## config.mk

```make
export PLATFORM = asap7
export DESIGN_NAME = instr_encoder
export DESIGN_NICKNAME = d
export VERILOG_FILES = /design/src/rtl/isa_pkg.sv /design/src/rtl/instr_fifo.sv /design/src/rtl/instr_encoder.sv
export SDC_FILE = /design/constraint.sdc
export NUM_CORES = 1
export LEC_CHECK = 0
export BUFFER_PORTS_ARGS = -buffer_cell BUFx2_ASAP7_75t_R
export CAP_MARGIN = 20
export CELL_PAD_IN_SITES_DETAIL_PLACEMENT = 0
export CELL_PAD_IN_SITES_GLOBAL_PLACEMENT = 2
export CORE_ASPECT_RATIO = 1.2
export CORE_MARGIN = 1
export CORE_UTILIZATION = 40
export CORNER = TC
export DETAILED_ROUTE_END_ITERATION = 7
export PLACE_DENSITY = 0.85
export SETUP_SLACK_MARGIN = 2.0
export SYNTH_ARGS = -nofsm -noshare
export SYNTH_HDL_FRONTEND = slang
export SYNTH_SLANG_ARGS = --single-unit
```

## constraint.sdc

```tcl
# times in ps, capacitances in fF
create_clock -name clk -period 740 [get_ports clk]
set_input_delay 37 -clock clk [delete_from_list [all_inputs] [get_ports clk]]
set_output_delay 37 -clock clk [all_outputs]
set_load 1 [all_outputs]
```

## src/rtl/isa_pkg.sv

```systemverilog
// ALU instruction-set definitions shared by the instruction decoder and encoder.
package isa_pkg;

   typedef enum logic [3:0] {
      ALU_ADD  = 4'd0,
      ALU_SUB  = 4'd1,
      ALU_SHL  = 4'd2,
      ALU_SHAR = 4'd3,
      ALU_SHLR = 4'd4,
      ALU_RL   = 4'd5,
      ALU_RR   = 4'd6,
      ALU_AND  = 4'd7,
      ALU_OR   = 4'd8,
      ALU_XOR  = 4'd9,
      ALU_NOT  = 4'd10,
      ALU_MULT = 4'd11
   } alu_op_e;

   // Bit 0 of every opcode is the immediate-form flag, so it is left clear here.
   localparam logic [4:0] OP_ADD  = 5'b00000;
   localparam logic [4:0] OP_MOV  = 5'b00010;
   localparam logic [4:0] OP_SUB  = 5'b00100;
   localparam logic [4:0] OP_SHL  = 5'b00110;
   localparam logic [4:0] OP_SHAR = 5'b01000;
   localparam logic [4:0] OP_SHLR = 5'b01010;
   localparam logic [4:0] OP_RL   = 5'b01100;
   localparam logic [4:0] OP_RR   = 5'b01110;
   localparam logic [4:0] OP_AND  = 5'b10000;
   localparam logic [4:0] OP_OR   = 5'b10010;
   localparam logic [4:0] OP_NOT  = 5'b10110;
   localparam logic [4:0] OP_MULT = 5'b11000;

   typedef enum logic [1:0] {
      S_IDLE  = 2'd0,
      S_RUN   = 2'd1,
      S_DRAIN = 2'd2
   } enc_state_e;

   typedef struct packed {
      logic       legal;
      logic [4:0] op5;
   } op_sel_t;

   function automatic op_sel_t op_lookup(logic [3:0] aluop, logic unary, logic imm);
      op_sel_t r;
      r.legal = !unary;
      r.op5   = OP_ADD;
      case (aluop)
         ALU_ADD:  begin r.legal = 1'b1; r.op5 = unary ? OP_MOV : OP_ADD; end
         ALU_SUB:  r.op5 = OP_SUB;
         ALU_SHL:  r.op5 = OP_SHL;
         ALU_SHAR: r.op5 = OP_SHAR;
         ALU_SHLR: r.op5 = OP_SHLR;
         ALU_RL:   r.op5 = OP_RL;
         ALU_RR:   r.op5 = OP_RR;
         ALU_AND:  r.op5 = OP_AND;
         ALU_OR:   r.op5 = OP_OR;
         ALU_NOT:  begin r.op5 = OP_NOT; r.legal = !unary && !imm; end
         ALU_MULT: r.op5 = OP_MULT;
         default:  r.legal = 1'b0;
      endcase
      r.op5 = r.op5 | {4'b0000, imm};
      return r;
   endfunction

endpackage

```

## src/rtl/instr_fifo.sv

```systemverilog
// Synchronous FIFO holding {address, instruction word} entries awaiting IMEM write.
module instr_fifo #(
   parameter int DEPTH = 4,
   parameter int W     = 24
) (
   input  logic         clk,
   input  logic         rst_n,
   input  logic         push,
   input  logic [W-1:0] wdata,
   input  logic         pop,
   output logic [W-1:0] rdata,
   output logic         full,
   output logic         empty
);
   localparam int PW = $clog2(DEPTH);
   localparam logic [PW:0] FULL_CNT = (PW+1)'(DEPTH);

   logic [W-1:0]  mem_q [DEPTH];
   logic [PW-1:0] wr_ptr_q, wr_ptr_d, rd_ptr_q, rd_ptr_d;
   logic [PW:0]   cnt_q, cnt_d;
   logic          do_push, do_pop;

   assign full    = (cnt_q == FULL_CNT);
   assign empty   = (cnt_q == '0);
   assign do_push = push && !full;
   assign do_pop  = pop && !empty;
   assign rdata   = mem_q[rd_ptr_q];

   always_comb begin
      wr_ptr_d = wr_ptr_q + PW'(do_push);
      rd_ptr_d = rd_ptr_q + PW'(do_pop);
      cnt_d    = cnt_q + (PW+1)'(do_push) - (PW+1)'(do_pop);
   end

   always_ff @(posedge clk or negedge rst_n) begin
      if (!rst_n) begin
         wr_ptr_q <= '0;
         rd_ptr_q <= '0;
         cnt_q    <= '0;
      end else begin
         wr_ptr_q <= wr_ptr_d;
         rd_ptr_q <= rd_ptr_d;
         cnt_q    <= cnt_d;
      end
   end

   always_ff @(posedge clk) begin
      if (do_push) mem_q[wr_ptr_q] <= wdata;
   end

endmodule

```

## src/rtl/instr_encoder.sv

```systemverilog
// Packs decoded ALU field tuples into 16-bit instruction words and streams them into IMEM.
// Optional illegal-tuple counter enabled by defining INSTR_ENC_ERRCNT_EN.
module instr_encoder
   import isa_pkg::*;
#(
   parameter int DEPTH     = 4,
   parameter int ADDR_W    = 8,
   parameter int BASE_ADDR = 0
) (
   input  logic              clk,
   input  logic              rst_n,
   input  logic              start,
   input  logic              in_valid,
   output logic              in_ready,
   input  logic              in_last,
   input  logic              unary,
   input  logic              imm,
   input  logic [3:0]        aluop,
   input  logic              setcc,
   input  logic [2:0]        rd,
   input  logic [2:0]        ra,
   input  logic [2:0]        rb,
   input  logic [3:0]        immv,
   output logic              mem_we,
   input  logic              mem_ready,
   output logic [ADDR_W-1:0] mem_addr,
   output logic [15:0]       mem_wdata,
   output logic              err,
   output logic              done,
   output logic [7:0]        err_cnt
);
   localparam logic [ADDR_W-1:0] BASE_A = ADDR_W'(BASE_ADDR);
   localparam int FW = 16 + ADDR_W;

   enc_state_e        state_q, state_d;
   logic              stg_vld_q, stg_vld_d, stg_legal_q, stg_legal_d;
   logic [15:0]       stg_word_q, stg_word_d;
   logic [ADDR_W-1:0] push_addr_q, push_addr_d;
   op_sel_t           sel;
   logic              start_go, stg_free, accept, push, pop;
   logic              fifo_full, fifo_empty;
   logic [FW-1:0]     fifo_rdata;

   // The stage frees up when empty, when its word drains into the FIFO, or when it is dropped.
   assign stg_free  = !stg_vld_q || !stg_legal_q || !fifo_full;
   assign in_ready  = (state_q == S_RUN) && stg_free;
   assign accept    = in_valid && in_ready;
   assign push      = stg_vld_q && stg_legal_q && !fifo_full;
   assign pop       = !fifo_empty && mem_ready;
   assign start_go  = (state_q == S_IDLE) && start;
   assign err       = stg_vld_q && !stg_legal_q;
   assign done      = (state_q == S_DRAIN) && !stg_vld_q && fifo_empty;
   assign mem_we    = !fifo_empty;
   assign mem_wdata = fifo_rdata[15:0];
   assign mem_addr  = fifo_empty ? push_addr_q : fifo_rdata[16 +: ADDR_W];

   always_comb begin
      sel         = op_lookup(aluop, unary, imm);
      state_d     = state_q;
      stg_vld_d   = stg_vld_q;
      stg_legal_d = stg_legal_q;
      stg_word_d  = stg_word_q;
      push_addr_d = push_addr_q;
      case (state_q)
         S_IDLE:  if (start_go) begin state_d = S_RUN; push_addr_d = BASE_A; end
         S_RUN:   if (accept && in_last) state_d = S_DRAIN;
         S_DRAIN: if (done) state_d = S_IDLE;
         default: state_d = S_IDLE;
      endcase
      if (push) push_addr_d = push_addr_q + ADDR_W'(1);
      if (stg_free) stg_vld_d = 1'b0;
      if (accept) begin
         stg_vld_d   = 1'b1;
         stg_legal_d = sel.legal;
         stg_word_d  = {sel.op5, setcc, rd, ra, (imm ? immv : {rb, 1'b0})};
      end
   end

   always_ff @(posedge clk or negedge rst_n) begin
      if (!rst_n) begin
         state_q     <= S_IDLE;
         stg_vld_q   <= 1'b0;
         stg_legal_q <= 1'b0;
         push_addr_q <= BASE_A;
      end else begin
         state_q     <= state_d;
         stg_vld_q   <= stg_vld_d;
         stg_legal_q <= stg_legal_d;
         push_addr_q <= push_addr_d;
      end
   end

   always_ff @(posedge clk) begin
      stg_word_q <= stg_word_d;
   end

`ifdef INSTR_ENC_ERRCNT_EN
   logic [7:0] err_cnt_q, err_cnt_d;

   always_comb begin
      err_cnt_d = err_cnt_q;
      if (start_go) err_cnt_d = '0;
      else if (err && (err_cnt_q != 8'hFF)) err_cnt_d = err_cnt_q + 8'd1;
   end

   always_ff @(posedge clk or negedge rst_n) begin
      if (!rst_n) err_cnt_q <= '0;
      else        err_cnt_q <= err_cnt_d;
   end

   assign err_cnt = err_cnt_q;
`else
   assign err_cnt = '0;
`endif

   instr_fifo #(
      .DEPTH (DEPTH),
      .W     (FW)
   ) u_fifo (
      .clk   (clk),
      .rst_n (rst_n),
      .push  (push),
      .wdata ({push_addr_q, stg_word_q}),
      .pop   (pop),
      .rdata (fifo_rdata),
      .full  (fifo_full),
      .empty (fifo_empty)
   );

endmodule

```

## asap7_excerpts/config.mk

```make
# Excerpt of asap7/config.mk
# A value set with ?= is a default, which the design's own settings replace.
export DONT_USE_CELLS          = *x1p*_ASAP7* *xp*_ASAP7*
export DONT_USE_CELLS          += SDF* ICG*
export IO_PLACER_H             ?= M4
export IO_PLACER_V             ?= M5
export MIN_ROUTING_LAYER       ?= M2
export MIN_CLK_ROUTING_LAYER   ?= M4
export MAX_ROUTING_LAYER       ?= M7
```

## asap7_excerpts/tech.lef

```lef
# Excerpt of asap7/lef/asap7_tech_1x_201209.lef
LAYER M2
  TYPE ROUTING ;
  DIRECTION HORIZONTAL ;
  WIDTH 0.018 ;
  PITCH 0.045 0.036 ;
END M2
LAYER M3
  TYPE ROUTING ;
  DIRECTION VERTICAL ;
  PITCH 0.036 ;
  WIDTH 0.018 ;
END M3
LAYER M4
  TYPE ROUTING ;
  DIRECTION HORIZONTAL ;
  PITCH 0.048 ;
  WIDTH 0.024 ;
END M4
LAYER M5
  TYPE ROUTING ;
  DIRECTION VERTICAL ;
  PITCH 0.048 ;
  WIDTH 0.024 ;
END M5
LAYER M6
  TYPE ROUTING ;
  DIRECTION HORIZONTAL ;
  PITCH 0.064 ;
  WIDTH 0.032 ;
END M6
LAYER M7
  TYPE ROUTING ;
  DIRECTION VERTICAL ;
  PITCH 0.064 ;
  WIDTH 0.032 ;
  TYPE ROUTING ;
  DIRECTION VERTICAL ;
END M7
# Excerpt of asap7/lef/asap7sc7p5t_28_R_1x_220121a.lef
SITE asap7sc7p5t
  CLASS CORE ;
  SIZE 0.054 BY 0.270 ;
END asap7sc7p5t
```

## asap7_excerpts/setRC.tcl

```tcl
# Excerpt of asap7/setRC.tcl
# Resistance in kohm and capacitance in fF, per um of wire. Final timing uses extracted values instead.
set_layer_rc -layer M2 -resistance 4.62311E-02 -capacitance 1.84542E-01
set_layer_rc -layer M3 -resistance 3.63251E-02 -capacitance 1.53955E-01
set_layer_rc -layer M4 -resistance 2.03083E-02 -capacitance 1.89434E-01
set_layer_rc -layer M5 -resistance 1.93005E-02 -capacitance 1.71593E-01
set_layer_rc -layer M6 -resistance 1.18619E-02 -capacitance 1.76146E-01
set_layer_rc -layer M7 -resistance 1.25311E-02 -capacitance 1.47030E-01
set_wire_rc -signal -resistance 3.23151E-02 -capacitance 1.73323E-01
set_wire_rc -clock -resistance 5.13971E-02 -capacitance 1.44549E-01
```

## asap7_excerpts/cells.lib

```liberty
/* An excerpt, not the whole library; the values are those that the flow read. It holds, for a
   selection of cell families, the type with the most instances after synthesis of run 1. Some cells
   of the worst setup path after synthesis of run 1 are included. Delay tables are given for some
   arcs of that path, cut to the rows and columns near its slews and loads. Where several tables fit
   an arc's edges, the slowest sets its delay; tables that set no delay on this path are left out.
   Further tables are examples, with their first few index points only. Units and nominal
   conditions, the same in each file, are given once. Other cells, attributes and tables are
   omitted. */
/* asap7/lib/NLDM/asap7sc7p5t_AO_RVT_TT_nldm_211120.lib.gz */
library (asap7sc7p5t_AO_RVT_TT_nldm_211120) {
  delay_model : table_lookup;
  capacitive_load_unit (1,ff);
  leakage_power_unit : "1pW";
  time_unit : "1ps";
  voltage_unit : "1V";
  nom_temperature : 25;
  nom_voltage : 0.7;
  operating_conditions (PVT_0P7V_25C) {
    process : 1;
    temperature : 25;
    voltage : 0.7;
  }
  lu_table_template (delay_template_7x7_x1) {
    variable_1 : input_net_transition;
    variable_2 : total_output_net_capacitance;
  }
  cell (AOI21x1_ASAP7_75t_R) {
    area : 0.11664;
    leakage_power () {
      value : 126.959;
    }
    pin (Y) {
      direction : output;
      function : "(!A1 * !B) + (!A2 * !B)";
      max_capacitance : 23.04;
      timing () {
        related_pin : "B";
        timing_sense : negative_unate;
        timing_type : combinational;
        when : "(A1 * !A2)";
        cell_rise (delay_template_7x7_x1) {
          index_1 ("10, 20");
          index_2 ("0.36, 0.72");
          values ( \
            "10.3047, 11.7541", \
            "13.0771, 14.8806" \
          );
        }
      }
    }
    pin (A1) {
      direction : input;
      capacitance : 1.11252;
    }
    pin (A2) {
      direction : input;
      capacitance : 0.963289;
    }
    pin (B) {
      direction : input;
      capacitance : 1.13437;
    }
  }
}
/* asap7/lib/NLDM/asap7sc7p5t_INVBUF_RVT_TT_nldm_220122.lib.gz */
library (asap7sc7p5t_INVBUF_RVT_TT_nldm_211120) {
  lu_table_template (delay_template_7x7_x1) {
    variable_1 : input_net_transition;
    variable_2 : total_output_net_capacitance;
  }
  cell (BUFx3_ASAP7_75t_R) {
    area : 0.08748;
    pin (Y) {
      direction : output;
      function : "A";
      max_capacitance : 92.16;
      timing () {
        related_pin : "A";
        timing_sense : positive_unate;
        timing_type : combinational;
        cell_fall (delay_template_7x7_x1) {
          index_1 ("10, 20");
          index_2 ("1.44, 2.88, 5.76");
          values ( \
            "18.3329, 20.5664, 24.3236", \
            "22.0225, 24.2364, 27.9728" \
          );
        }
      }
    }
    pin (A) {
      direction : input;
      capacitance : 0.62959;
    }
  }
  cell (INVx1_ASAP7_75t_R) {
    area : 0.04374;
    leakage_power () {
      value : 51.1588;
    }
    pin (Y) {
      direction : output;
      function : "!A";
      max_capacitance : 46.08;
    }
    pin (A) {
      direction : input;
      capacitance : 0.619928;
    }
  }
}
/* asap7/lib/NLDM/asap7sc7p5t_OA_RVT_TT_nldm_211120.lib.gz */
library (asap7sc7p5t_OA_RVT_TT_nldm_211120) {
  lu_table_template (delay_template_7x7_x1) {
    variable_1 : input_net_transition;
    variable_2 : total_output_net_capacitance;
  }
  cell (OA211x2_ASAP7_75t_R) {
    area : 0.11664;
    pin (Y) {
      direction : output;
      function : "(A1 * B * C) + (A2 * B * C)";
      max_capacitance : 92.16;
      timing () {
        related_pin : "B";
        timing_sense : positive_unate;
        timing_type : combinational;
        when : "(A1 * A2 * C)";
        cell_fall (delay_template_7x7_x1) {
          index_1 ("20, 40");
          index_2 ("1.44, 2.88, 5.76, 11.52");
          values ( \
            "40.1358, 44.159, 50.5925, 61.3056", \
            "47.7278, 51.6978, 58.1822, 68.9126" \
          );
        }
      }
    }
    pin (A1) {
      direction : input;
      capacitance : 0.488092;
    }
    pin (A2) {
      direction : input;
      capacitance : 0.516908;
    }
    pin (B) {
      direction : input;
      capacitance : 0.393812;
    }
    pin (C) {
      direction : input;
      capacitance : 0.404454;
    }
  }
}
/* asap7/lib/NLDM/asap7sc7p5t_SEQ_RVT_TT_nldm_220123.lib */
library (asap7sc7p5t_SEQ_RVT_TT_nldm_220123) {
  lu_table_template (delay_template_7x7) {
    variable_1 : input_net_transition;
    variable_2 : total_output_net_capacitance;
  }
  power_lut_template (passive_power_template_7x1) {
    variable_1 : input_transition_time;
  }
  cell (DFFASRHQNx1_ASAP7_75t_R) {
    area : 0.37908;
    pin (QN) {
      direction : output;
      function : "IQN";
      max_capacitance : 46.08;
      timing () {
        related_pin : "CLK";
        timing_sense : non_unate;
        timing_type : rising_edge;
        cell_rise (delay_template_7x7) {
          index_1 ("5, 10, 20");
          index_2 ("1.44, 2.88, 5.76, 11.52");
          values ( \
            "56.4726, 65.0016, 79.1087, 103.387", \
            "58.1956, 66.7304, 80.8384, 105.117", \
            "61.5683, 70.0939, 84.197, 108.496" \
          );
        }
      }
    }
    pin (CLK) {
      direction : input;
      capacitance : 0.462899;
    }
    pin (D) {
      direction : input;
      capacitance : 0.561679;
    }
    pin (RESETN) {
      direction : input;
      capacitance : 0.73979;
    }
    pin (SETN) {
      direction : input;
      capacitance : 1.07945;
    }
    ff (IQN,IQNN) {
      clear : "!SETN";
      clocked_on : "CLK";
      next_state : "!D";
      preset : "!RESETN";
    }
  }
  cell (DFFHQNx1_ASAP7_75t_R) {
    area : 0.2916;
    leakage_power () {
      value : 229.737;
    }
    pin (QN) {
      direction : output;
      function : "IQN";
      max_capacitance : 46.08;
    }
    pin (CLK) {
      direction : input;
      capacitance : 0.474736;
      internal_power () {
        when : "(!D * !QN)";
        fall_power (passive_power_template_7x1) {
          index_1 ("5, 10, 20");
          values ( \
            "0.573837, 0.570405, 0.564506" \
          );
        }
      }
    }
    pin (D) {
      direction : input;
      capacitance : 0.558822;
    }
    ff (IQN,IQNN) {
      clocked_on : "CLK";
      next_state : "!D";
    }
  }
}
/* asap7/lib/NLDM/asap7sc7p5t_SIMPLE_RVT_TT_nldm_211120.lib.gz */
library (asap7sc7p5t_SIMPLE_RVT_TT_nldm_211120) {
  lu_table_template (delay_template_7x7_x1) {
    variable_1 : input_net_transition;
    variable_2 : total_output_net_capacitance;
  }
  cell (AND3x1_ASAP7_75t_R) {
    area : 0.08748;
    leakage_power () {
      value : 100.76;
    }
    pin (Y) {
      direction : output;
      function : "(A * B * C)";
      max_capacitance : 46.08;
      timing () {
        related_pin : "C";
        timing_sense : positive_unate;
        timing_type : combinational;
        cell_fall (delay_template_7x7_x1) {
          index_1 ("5, 10, 20, 40");
          index_2 ("0.72, 1.44, 2.88");
          values ( \
            "15.2217, 17.9227, 22.8361", \
            "17.0598, 19.7513, 24.6789", \
            "20.4921, 23.1757, 28.1149", \
            "25.9776, 28.7748, 33.8401" \
          );
        }
      }
    }
    pin (A) {
      direction : input;
      capacitance : 0.589755;
    }
    pin (B) {
      direction : input;
      capacitance : 0.553015;
    }
    pin (C) {
      direction : input;
      capacitance : 0.55229;
    }
  }
  cell (NAND2x1_ASAP7_75t_R) {
    area : 0.08748;
    leakage_power () {
      value : 91.2355;
    }
    pin (Y) {
      direction : output;
      function : "(!A) + (!B)";
      max_capacitance : 46.08;
    }
    pin (A) {
      direction : input;
      capacitance : 0.990183;
    }
    pin (B) {
      direction : input;
      capacitance : 0.990331;
    }
  }
  cell (NOR2x2_ASAP7_75t_R) {
    area : 0.1458;
    pin (Y) {
      direction : output;
      function : "(!A * !B)";
      max_capacitance : 92.16;
      timing () {
        related_pin : "A";
        timing_sense : negative_unate;
        timing_type : combinational;
        cell_fall (delay_template_7x7_x1) {
          index_1 ("20, 40, 80");
          index_2 ("2.88, 5.76, 11.52");
          values ( \
            "16.426, 21.2654, 30.7164", \
            "21.9103, 27.9938, 37.7915", \
            "29.2631, 37.7358, 50.7992" \
          );
        }
      }
    }
    pin (A) {
      direction : input;
      capacitance : 1.93079;
    }
    pin (B) {
      direction : input;
      capacitance : 2.05083;
    }
  }
}
```

# == After elaboration in Yosys (flattened, before gate mapping) ==
# Memory sizes are Yosys's and may differ from the RTL's.
# Cells that the tools add are included.
# totals
ff_bits,35
ram_bits,96
input_bits,26
output_inout_bits,36
wordCells,78
n_memories,1
# op_classes
add_sub_neg,5
eq_ne,16
n_mux,16
bitwise_logic,1
reduce_logical,30
# memory_table
memory,words,word_bits,rd,rd_clocked_by_memory_dff,write_ports,line,text
u_fifo.mem_q,4,24,1,0,1,instr_fifo.sv:18,logic [W-1:0] mem_q [DEPTH];
# op_table
cell,count
$pmux 5 s11,1
$mux 8,4
$eq 4x3->1 const B,4
$logic_and 1x1->1,13
$eq 4x4->1 const B,3
$reduce_or 9->1,1
$add 8x1->8 const B,1
$eq 4x2->1 const B,2
$mux 2,4
$logic_not 1->1,6
$pmux 2 s3,1
$reduce_bool 2->1,3
$or 5x1->5,1
$add 2x1->2,2
$eq 4x1->1 const B,1
$logic_not 4->1,1
$mux 1,4
$mux 4,1
$ne 2x2->1 const B,2
$add 3x1->3,1
$eq 3x3->1 const B,1
$logic_not 3->1,1
$pmux 1 s3,1
$reduce_and 3->1,1
7 further kinds,8

# == Depth between registers and ports, before layout ==
# Gate-level depths: netlist of run 1.
# logic_depth
ltp_word,8
depth_mapped,7

# == By module ==
# From an unflattened synthesis of run 1, not the netlist that was laid out.
# unflattened
cells_unflattened,739
hier_area_um2,92.729
# modules_own_cells
mod,n_inst,cells_per_inst,area_each_um2,seq_area_each_um2
instr_fifo,1,541,69.517,30.647
instr_encoder,1,198,23.211,9.215

# == Worst setup path before layout of run 1 ==
# No wires, ideal clock.
# synth_path
path_type,reg2reg
start,register stg_legal_q
end,memory u_fifo.mem_q[2][19]
setup_ps,20.8
arrival_time_ps,238.5
path_slack_ps,480.8
path_stages_with_launch,7
path_buffers,2
path_cell_list,DFFASRHQNx1 > NOR2x2 > OA211x2 > BUFx6f > BUFx3 > AND3x1 > AOI21x1
# synth_via
elab_chain_cells,5
# synth_rtl
element,line,text
"start, declared",instr_encoder.sv:36,"logic stg_vld_q, stg_vld_d, stg_legal_q, stg_legal_d;"
"start signal, assigned",instr_encoder.sv:88,stg_legal_q <= stg_legal_d;
$logic_and 1x1->1 (2 in series),instr_encoder.sv:48,assign push = stg_vld_q && stg_legal_q && !fifo_full;
$logic_and 1x1->1,instr_fifo.sv:25,assign do_push = push && !full;
$mux 1,instr_fifo.sv:48,if (do_push) mem_q[wr_ptr_q] <= wdata;
$mux 1 (not written as such),instr_fifo.sv:48,
"end, declared",instr_fifo.sv:18,
# No other way between the ends.

# == Worst setup path after layout of run 1 ==
# layout_path
start,register u_fifo.rd_ptr_q[1]
end,output port mem_addr[7]
# layout_via
elab_chain_cells,2
# layout_rtl
element,line,text
"start, declared",instr_fifo.sv:19,"logic [PW-1:0] wr_ptr_q, wr_ptr_d, rd_ptr_q, rd_ptr_d;"
"start signal, assigned",instr_fifo.sv:42,rd_ptr_q <= rd_ptr_d;
$mem_v2 4x24,--,
$mux 8,instr_encoder.sv:55,assign mem_addr = fifo_empty ? push_addr_q : fifo_rdata[16 +: ADDR_W];
"end, declared",instr_encoder.sv:26,"output logic [ADDR_W-1:0] mem_addr,"
# No other way between the ends.

# == Cells and area after synthesis of run 1, for the excerpt's cell types ==
# synth_cell_usage
cell_type,count,area_um2
DFFHQNx1,112,32.659
AOI21x1,79,9.215
INVx1,78,3.412
AND3x1,75,6.561
NAND2x1,65,5.686
OA211x2,38,4.432
DFFASRHQNx1,19,7.203
BUFx3,12,1.050
NOR2x2,1,0.146
other types (24),247,23.547
all cells,726,93.910

# == Cell delays on the worst setup path before layout of run 1 ==
# No wires, ideal clock.
# synth_path_start
path_type,reg2reg
launch_clock_arrival_ps,0.0
# synth_path_arcs
cell_type,arc,edge_in_out,input_transition_ps,load_cap_fF,arc_delay_ps
DFFASRHQNx1,CLK -> QN,rise -> rise,0.0,5.21,74.7
NOR2x2,A -> Y,rise -> fall,58.6,4.82,30.2
OA211x2,B -> Y,fall -> fall,32.2,4.25,51.8
BUFx6f,A -> Y,fall -> fall,25.0,5.57,24.9
BUFx3,A -> Y,fall -> fall,11.4,5.39,24.4
AND3x1,C -> Y,fall -> fall,16.7,1.13,20.9
AOI21x1,B -> Y,fall -> rise,12.0,0.56,11.7
# synth_path_end
arrival_time_ps,238.5
required_time_ps,719.2
path_slack_ps,480.8

==> results of run 1 <==
-- layer usage --
| layer | part of all wire | up-vias |
|---|---|---|
| M2 | 0.42 | 3493 |
| M3 | 0.50 | 227 |
| M6 | 0 | 0 |
| M4 | 0.058 | 51 |
| M1 | - | 2558 |
| M5 | 0.028 | 0 |
| M7 | 0 | - |
-- stage by stage --
step	util	cell area [sq um]	hold WS [ps]	total power [mW]	instances
CTS	0.460	106	0.464	1.21	923
global route	0.460	106	2.31	1.25	924
global placement	0.424	97.3	51.9	0.946	865
floorplan	-	95.0	15.8	0.871	751
detailed placement	0.424	97.3	52.2	0.952	865
finish	0.460	106	5.58	1.21	924
-- critical path, stage by stage, from the launching register on --
cell and delay [ps]:
DFFASRHQNx1 141, INVx1 118, OA211x2 84, OR3x1 31
OA21x2 19, BUFx2 20
-- state kept, by name, summed over array words and instances, names as in the netlist --
| signal | flops |
|---|---|
| push_addr_q | 8 |
| stg_word_q | 16 |
| stg_vld_q | 1 |
| u_fifo.mem_q | 96 |
| stg_legal_q | 1 |
| u_fifo.rd_ptr_q | 2 |
| u_fifo.wr_ptr_q | 2 |
| state_q | 2 |
| u_fifo.cnt_q | 3 |
-- cell type report --
| type | count | area, sq um |
|---|---|---|
| well taps | 122 | 3.56 |
| flip-flops and latches | 131 | 39.9 |
| clock buffers | 23 | 5.53 |
| repair buffers | 83 | 6.15 |
| inverters | 78 | 3.41 |
| clock inverters | 9 | 0.875 |
| tie cells | 27 | 1.18 |
| fillers | 1156 | 124 |
| multi-input cells | 451 | 45.1 |
-- power by group through the flow --
| stage | clock (mW) | sequential [mW] | combinational, mW |
|---|---|---|---|
| floorplan | 0 | 0.460 | 0.411 |
| global placement | 0 | 0.482 | 0.464 |
| detailed placement | 0 | 0.483 | 0.468 |
| CTS | 0.263 | 0.476 | 0.473 |
| global route | 0.270 | 0.482 | 0.497 |
| finish | 0.261 | 0.475 | 0.469 |
-- repair_timing --
action                     in CTS  in global routing
hold endpoints to repair       32                  1
gates resized for setup         0                  0
hold buffers                   26                  1
setup endpoints to repair       0                  0
-- cell families (layout without fill, tap and decap cells) --
| group | count (synthesis) | in the layout |
|---|---|---|
| AOI/OAI and AO/OA | 242 | 242 |
| and+or+nand+nor | 205 | 205 |
| buffers and inverters | 142 | 193 |
| DFF | 131 | 131 |
| xor gates and xnor gates | 4 | 4 |
| other | 2 | 27 |
-- worst paths after layout --
check / cells past startpoint / end / slack, ps / startpoint
setup reg to reg: 4 / u_fifo.mem_q[2][4]$_DFFE_PP_ / 276 / stg_vld_q$_DFFE_PN0P_
setup / recovery: 5 / mem_addr[7] / 204 / u_fifo.rd_ptr_q[1]$_DFF_PN0_
hold / removal: 4 / u_fifo.rd_ptr_q[0]$_DFF_PN0_ / 6 / mem_ready
max in group asynchronous: 4 / u_fifo.rd_ptr_q[1]$_DFF_PN0_ / 699 / rst_n
min in group asynchronous: 4 / push_addr_q[1]$_DFFE_PN0P_ / 9 / rst_n
hold reg to reg: 1 / u_fifo.mem_q[0][3]$_DFFE_PP_ / 52 / u_fifo.mem_q[0][3]$_DFFE_PP_
-- cells in the final DEF (no fill, tap or decap), types with 4 or more instances in the layout --
cell type	n
OA211x2	38
AND3x1	75
OAI21x1	6
TIEHIx1	19
INVx1	78
BUFx24	4
OR4x1	8
OA21x2	51
BUFx10	18
BUFx2	80
DFFASRHQNx1	19
DFFHQNx1	112
AND4x1	4
AND2x2	10
OR3x1	16
AOI21x1	79
TIELOx1	8
XNOR2x2	4
NOR2x1	21
NAND2x1	65
AO21x1	60
==> impl_metrics.ini, run 1 <==
[outcome]
outcome = complete, no violations

[floorplanning]
fp.dieArea_sq_um = 300
fp.coreArea_sq_um = 229
rows = 61
fp.dieH_um = 18.8
ios = 62
die_x_um = 16.0
start_util = 0.409

[setup_path]
crit_type = register to output pin
critPathCaptureType = output pin
arrival_ps = 499
worstPathMaxFanout = 25
critPathRequiredTime_ps = 703
crit_path_start_kind = register

[pwr]
swShare = 0.343
p_int_mw = 0.792
ir_drop_mv = 2.85
combPwrFrac = 0.389
seq_power_share = 0.394
p_clk_frac = 0.217
power_per_cell_area_nw_per_um2 = 11400
p_leak_nw = 85.4
p_sw_mw = 0.414

[global_routing]
grt_pass1_vias = 5996
grt_use_m2 = 0.179
grt_max_degree = 97
use_m3 = 0.158
grt_pass1_wl_um = 3010
globalRouteTotalUtil = 0.0780
grt-busiest-layer = M2
grt_overflow = 0
use_m4 = 0.0187

[drt]
m3_wirelength_um = 932
drc = 0
antenna_left = 0
dr.pass1.iters = 4
via_per_inst = 6.85
post_drt_wl_per_cell_um = 2.03
wl_m2_um = 785
drt-initial-drc-count = 155
num_vias = 6329
wl_um = 1880
wl_m4_um = 108

[place]
gp_congestion = 0.529
hpwl_um = 1220
port_buffers = 53
preCtsSetupSlack_ps = 289

[synth]
synth_comb_area_leader = compound AO/OA/AOI/OAI gates
synth_fa_ha_area_frac = 0
ys.flop_type = DFFHQNx1
synth_warnings = 1
yosysSeqAreaShare = 0.424
synth_compound_area_frac = 0.278
yosysTopAreaCell = DFFHQNx1
synth_top_area_frac = 0.348
synth.most_common_cell = DFFHQNx1
syn_inst = 726
async_reset_ff_frac = 0.145
synth_xor_area_frac = 0.00683
ys_ff_latch = 131
synth.area.top_cells = DFFHQNx1 35%, AOI21x1 9.8%, DFFASRHQNx1 7.7%, AND3x1 7.0%, NAND2x1 6.1%
ys_top_cells_by_count = 112 x DFFHQNx1, 79 x AOI21x1, 78 x INVx1, 75 x AND3x1, 65 x NAND2x1
post_synth.cell_area_avg_sq_um = 0.129
synth.cell_area_sq_um = 93.9
synth_cell_type_count = 33
synth_simple_gate_area_frac = 0.195

[sta]
hold_viol = 0
finalSetupViolations = 0
period_share = 0.724
slew_headroom = 0.0960
skew_ps = 5.17
finalSetupTns_ps = 0
tightest_slew_ps = 289
timing.final.ws_setup_ps = 204
final.min_clock_period_ps = 536
fmax_mhz = 1870
drv_slew = 0
rsz0062_at_grt = false

[clock_network]
clkSinkCount = 131
clk_latency_ps = 83
cts_buffer_depth = 2
cts_buffers = 17
cts_setup_buffers = 0
clockRootBuffer = BUFx4
ctsHtreeMaxLevel = 4
clk_pin_slew_ps = 15
cts_tree = done

[final_layout]
area_growth_pct = 12.5
fin_nets = 815
antennaDiodeCount = 0
layout-drive-gt1-share = 0.281

[worst_hold_path]
min_path_type = primary input to register

[run]
cap_violations = 0
(Power assumes the default switching activity.)
==> run 2, diff against run 1 <==
--- a/config.mk
+++ b/config.mk
@@ -11,10 +11,10 @@
 export CELL_PAD_IN_SITES_GLOBAL_PLACEMENT = 2
 export CORE_ASPECT_RATIO = 1.2
 export CORE_MARGIN = 1
-export CORE_UTILIZATION = 40
+export CORE_UTILIZATION = 36
 export CORNER = TC
 export DETAILED_ROUTE_END_ITERATION = 7
-export PLACE_DENSITY = 0.85
+export PLACE_DENSITY = 0.81
 export SETUP_SLACK_MARGIN = 2.0
 export SYNTH_ARGS = -nofsm -noshare
 export SYNTH_HDL_FRONTEND = slang
==> constraint.sdc (replaced) <==
# times in ps, capacitances in fF
create_clock -name clk -period 465 [get_ports clk]
set_input_delay 23.25 -clock clk [delete_from_list [all_inputs] [get_ports clk]]
set_output_delay 23.25 -clock clk [all_outputs]
set_load 1 [all_outputs]
==> run 2 against run 1 <==
Against the previous run:
- sequential share of layout area is 1.1 points lower
- critical path depth did not move
- final area rose by 3.0%
- hold slack got worse by 4.3 ps
- first-iteration DRC count grew 18%
- clock-buffer cell count increased by 2
- sequential power increased by 58%
- via count increased by 2.7%
- critical path type unchanged
- largest cell class unchanged
==> impl_metrics.ini, run 2 (synthesized netlist as in run 1, its figures left out) <==
[sta]
fmax_mhz = 2620
slew_headroom = 0.303
hold_viol = 0
rsz0062_at_grt = false
fin_hold_ws_ps = 1.29
tightest_slew_ps = 223
skew_ps = 5.50
final.min_clock_period_ps = 381
finalSetupViolations = 0
drv_slew = 0
finalSetupTns_ps = 0
period_share = 0.820

[final_layout]
reg_top3 = u_fifo.mem_q x96, stg_word_q x16, push_addr_q x8
largest_reg_flops = 96
regMostFlops = u_fifo.mem_q
fillers = 1248
area_growth_pct = 15.9
fin_util = 0.422
antennaDiodeCount = 0
final_design_area_no_fill_sq_um = 109
layout-drive-gt1-share = 0.307
final_cell_mix = 112 x DFFHQNx1, 104 x BUFx2, 79 x AOI21x1
final_common_cell = DFFHQNx1
fin_nets = 846

[worst_hold_path]
min_path_type = primary input to register

[clock_network]
clk_latency_ps = 85
ctsHtreeMaxLevel = 4
cts_setup_buffers = 0
clk_pin_slew_ps = 16
ctsResizeCount = 0
cts_tree = done
clkSinkCount = 131
clockRootBuffer = BUFx4
cts_buffers = 17
cts_buffer_depth = 2
cts_hold_buf = 51

[drt]
drc = 0
wl_m2_um = 772
num_vias = 6500
m3_wirelength_um = 931
drt-initial-drc-count = 183
wl_um = 1880
antenna_left = 0
via_per_inst = 6.75
wl_m4_um = 126
dr.pass1.iters = 3
post_drt_wl_per_cell_um = 1.95

[setup_path]
critPathCaptureType = output pin
worstPathMaxFanout = 25
critPathRequiredTime_ps = 442
slowest_delay_ps = 76
crit_type = register to output pin
arrival_ps = 358
crit_path_start_kind = register
crit_path_top_delay_cell = OA211x2
cp_cell_sequence = INVx1, OA211x2, OR3x1, OA21x2, BUFx2

[floorplanning]
rows = 65
fp.dieH_um = 19.7
fp.coreArea_sq_um = 258
ios = 62
start_util = 0.364
fp.dieArea_sq_um = 330
die_x_um = 16.7

[global_routing]
globalRouteTotalUtil = 0.0711
grt_pass1_vias = 6081
grt_max_degree = 99
grt_overflow = 0
grt_pass1_wl_um = 3010

[outcome]
outcome = complete, no violations

[place]
gp_congestion = 0.538
place_area_sq_um = 98.2
port_buffers = 53
hpwl_um = 1270

[pwr]
power_per_cell_area_nw_per_um2 = 17800
ir_drop_mv = 4.04
p_leak_nw = 88.3

[run]
cap_violations = 0
==> run 2: changes by cell type in the layout (fill, tap and decap cells not counted), moves of 3 or more <==
cell / change
BUFx2: +24
INVx3: -3
BUFx3: +5
CKINVDCx5p33: +3
==> run 2: stage by stage <==
| stage | std cells | setup slack [ps] | total power [mW] |
|---|---|---|---|
| finish | 963 | 83.8 | 1.94 |
| global route | 963 | 65.5 | 2.01 |
| CTS | 963 | 78.0 | 1.95 |
| detailed placement | 880 | 109 | 1.53 |
| global placement | 880 | 114 | 1.52 |
| floorplan | 751 | 206 | 1.39 |
==> run 2: final cells by class <==
type | count | area (sq um) | area share
Clock inverter | 7 | 1.39 | 0.0127
Clock buffer | 25 | 5.53 | 0.0508
Multi-Input combinational cell | 451 | 45.1 | 0.414
Tap cell | 130 | 3.79 | 0.0348
Tie cell | 27 | 1.18 | 0.0108
Sequential cell | 131 | 39.9 | 0.366
Timing Repair Buffer | 114 | 8.63 | 0.0793
Inverter | 78 | 3.41 | 0.0313
==> run 2: critical path, delay by kind of cell, from the launching register on <==
kind,cells,cell delay [ps]
AO/OA/AOI/OAI,2,95
buffers and inverters,2,86
flip-flops,1,59
AND/OR/NAND/NOR,1,31
==> run 2: worst paths after layout <==
kind,start,endpoint,slack (ps),depth (start not counted)
worst max-delay path,u_fifo.rd_ptr_q[1]$_DFF_PN0_,mem_addr[2],84,5
worst min-delay path,start,state_q[0]$_DFFE_PN0P_,1,5
worst max register to register,stg_vld_q$_DFFE_PN0P_,u_fifo.mem_q[1][16]$_DFFE_PP_,106,4
worst min register to register,u_fifo.mem_q[0][3]$_DFFE_PP_,u_fifo.mem_q[0][3]$_DFFE_PP_,53,1
max in group asynchronous,rst_n,push_addr_q[0]$_DFFE_PN0P_,424,5
min in group asynchronous,rst_n,stg_vld_q$_DFFE_PN0P_,10,5
==> run 2: routing by layer <==
layer / part of all wire / track usage
M3: 0.50 / 0.145
M4: 0.067 / 0.0240
M5: 0.025 / 0.0193
M2: 0.41 / 0.158
M7: 0 / 0
M6: 0 / 0
==> run 2: where the power goes <==
group | total (mW) | switching (mW) | internal [mW] | leakage [nW]
logic | 0.779 | 0.375 | 0.404 | 50.5
clock network | 0.411 | 0.152 | 0.259 | 9.34
registers | 0.750 | 0.142 | 0.608 | 28.5
total | 1.94 | 0.669 | 1.27 | 88.3
==> run 3, diff against run 2 <==
==> constraint.sdc (replaced) <==
# times in ps, capacitances in fF
create_clock -name clk -period 338 [get_ports clk]
set_input_delay 16.9 -clock clk [delete_from_list [all_inputs] [get_ports clk]]
set_output_delay 16.9 -clock clk [all_outputs]
set_load 1 [all_outputs]
==> run 3 against run 2 <==
Against the previous run:
- first-iteration DRC count is 58% lower
- routed wire length rose by 4.1%
- combinational power rose by 46%
- sequential power rose by 36%
- largest cell class unchanged
- highest routed layer unchanged
==> impl_metrics.ini, run 3 (synthesized netlist as in run 1, its figures left out) <==
[outcome]
outcome = complete, no violations

[final_layout]
largest_reg_flops = 96
multi_input_area_sq_um = 45.1
area_growth_pct = 20.5
ff_latch_area_sq_um = 39.9
regMostFlops = u_fifo.mem_q
fillers = 1213
final_common_cell = BUFx2
final_cell_mix = 123 x BUFx2, 112 x DFFHQNx1, 79 x AOI21x1
final_design_area_no_fill_sq_um = 113
fin_nets = 886
layout-drive-gt1-share = 0.342
antennaDiodeCount = 0
reg_top3 = u_fifo.mem_q x96, stg_word_q x16, push_addr_q x8

[place]
gp_congestion = 0.529
preCtsSetupSlack_ps = 39.8
port_buffers = 53
place_area_sq_um = 99.5
hpwl_um = 1290

[drt]
post_drt_wl_per_cell_um = 1.95
drt-initial-drc-count = 77
wl_m4_um = 129
antenna_left = 0
m3_wirelength_um = 985
dr.pass1.iters = 3
via_per_inst = 6.68
wl_um = 1950
num_vias = 6701
wl_m2_um = 794
routed.top_layer = M5
drc = 0

[global_routing]
grt_pass1_vias = 6373
globalRouteTotalUtil = 0.0740
grt_pass1_wl_um = 3150
grt_overflow = 0
grt_max_degree = 53

[pwr]
p_leak_nw = 94.1
combPwrFrac = 0.418
p_clk_frac = 0.209
p_sw_mw = 0.944
ir_drop_mv = 5.34
power_mw = 2.73
seq_power_share = 0.374
swShare = 0.346
power_per_cell_area_nw_per_um2 = 24100
p_int_mw = 1.79

[clock_network]
clkSinkCount = 131
ctsHtreeMaxLevel = 4
cts_buffer_depth = 2
cts_tree = done
clk_latency_ps = 88
cts_buffers = 17
clk_pin_slew_ps = 16
clockRootBuffer = BUFx4

[sta]
skew_ps = 9.92
drv_slew = 0
timing.final.ws_setup_ps = 7.98
hold_viol = 0
finalSetupTns_ps = 0
slew_headroom = 0.620
period_share = 0.976
tightest_slew_ps = 122
rsz0062_at_grt = true
fmax_mhz = 3030
fin_hold_ws_ps = 1.76
finalSetupViolations = 0
final.min_clock_period_ps = 330

[floorplanning]
fp.dieArea_sq_um = 330
rows = 65
start_util = 0.364
fp.coreArea_sq_um = 258
fp.dieH_um = 19.7
die_x_um = 16.7
ios = 62

[worst_hold_path]
hold_depth = 6
min_path_type = primary input to register
hold_path_end = stg_word_q[1]$_DFFE_PP_
hp-start = immv[1]

[setup_path]
reg2regPathDepth = 5
critPathRequiredTime_ps = 321
crit_path_start_kind = register
cp_cell_sequence = BUFx6f, BUFx10, NAND2x1, OA211x2, AO21x1, BUFx2
cp_num_buf_inv = 3
slowest_delay_ps = 59
arrival_ps = 313
crit_type = register to output pin
rrSetupSlack_ps = 32
worstPathMaxFanout = 52
critPathCaptureType = output pin
r2r_start = stg_legal_q$_DFFE_PN0P_
crit_path_top_delay_cell = DFFASRHQNx1
critPathTopFamily = buffers and inverters
reg2reg_to = u_fifo.mem_q[2][14]$_DFFE_PP_

[run]
cap_violations = 0
-- run 3: cell count changes in the layout (fill, tap and decap cells not counted), sizes merged --
cell / delta
CKINVDC: +2
BUF: +37
INV: +1
-- run 3: through the flow --
| step | std cells | utilization |
|---|---|---|
| after floorplan | 751 | - |
| after global placement | 893 | 0.386 |
| after detailed placement | 893 | 0.386 |
| final | 1003 | 0.439 |
| after global routing | 1003 | 0.439 |
| after CTS | 1002 | 0.438 |
-- run 3: worst max-delay path by stage --
| stage | start | end | slack [ps] | cells past startpoint |
|---|---|---|---|---|
| after floorplan | stg_legal_q$_DFFE_PN0P_ | u_fifo.mem_q[2][19]$_DFFE_PP_ | 79 | 6 |
| after global placement | stg_legal_q$_DFFE_PN0P_ | u_fifo.mem_q[2][6]$_DFFE_PP_ | 43 | 5 |
| after detailed placement | stg_vld_q$_DFFE_PN0P_ | u_fifo.mem_q[2][1]$_DFFE_PP_ | 40 | 5 |
| after CTS | u_fifo.rd_ptr_q[0]$_DFF_PN0_ | mem_addr[1] | 2 | 7 |
| after global routing | u_fifo.rd_ptr_q[0]$_DFF_PN0_ | mem_wdata[12] | -2 | 6 |
| final | u_fifo.rd_ptr_q[0]$_DFF_PN0_ | mem_wdata[4] | 8 | 6 |
-- run 3: layer usage --
layer / vias to the layer above / global-route usage
M7: - / 0
M3: 289 / 0.153
M4: 48 / 0.0210
M2: 3664 / 0.167
M5: 0 / 0.0177
M1: 2700 / -
M6: 0 / 0
-- run 3: power by group through the flow --
stage / Sequential [mW] / Clock (mW) / Combinational [mW]
2_1_floorplan: 1.01 / 0 / 0.899
6_report: 1.02 / 0.569 / 1.14
5_1_grt: 1.03 / 0.588 / 1.21
4_1_cts: 1.02 / 0.573 / 1.14
3_5_place_dp: 1.04 / 0 / 1.07
3_3_place_gp: 1.04 / 0 / 1.06
-- run 3: timing repair --
item / 4_1_cts / 5_1_grt
resized for setup: 9 / 7
setup endpoints to repair: 25 / 13
gates cloned: 2 / 0
setup buffers: 5 / 0
hold endpoints to repair: 42 / 1
hold buffers: 70 / 1
-- run 3: area by class of cell --
class,count,area share
clock inverter,10,0.0189
tap,130,0.0335
inverter,78,0.0303
clock buffer,22,0.0462
sequential,131,0.352
multi-input combinational,451,0.399
tie,27,0.0104
timing repair buffer,154,0.110
-- run 3: worst reg2reg max path, stage delays in order (launching register included) --
cell         delay, ps
DFFASRHQNx1         84
NOR2x2              35
OA211x2             51
BUFx3               59
AND3x1              45
AOI21x1             13
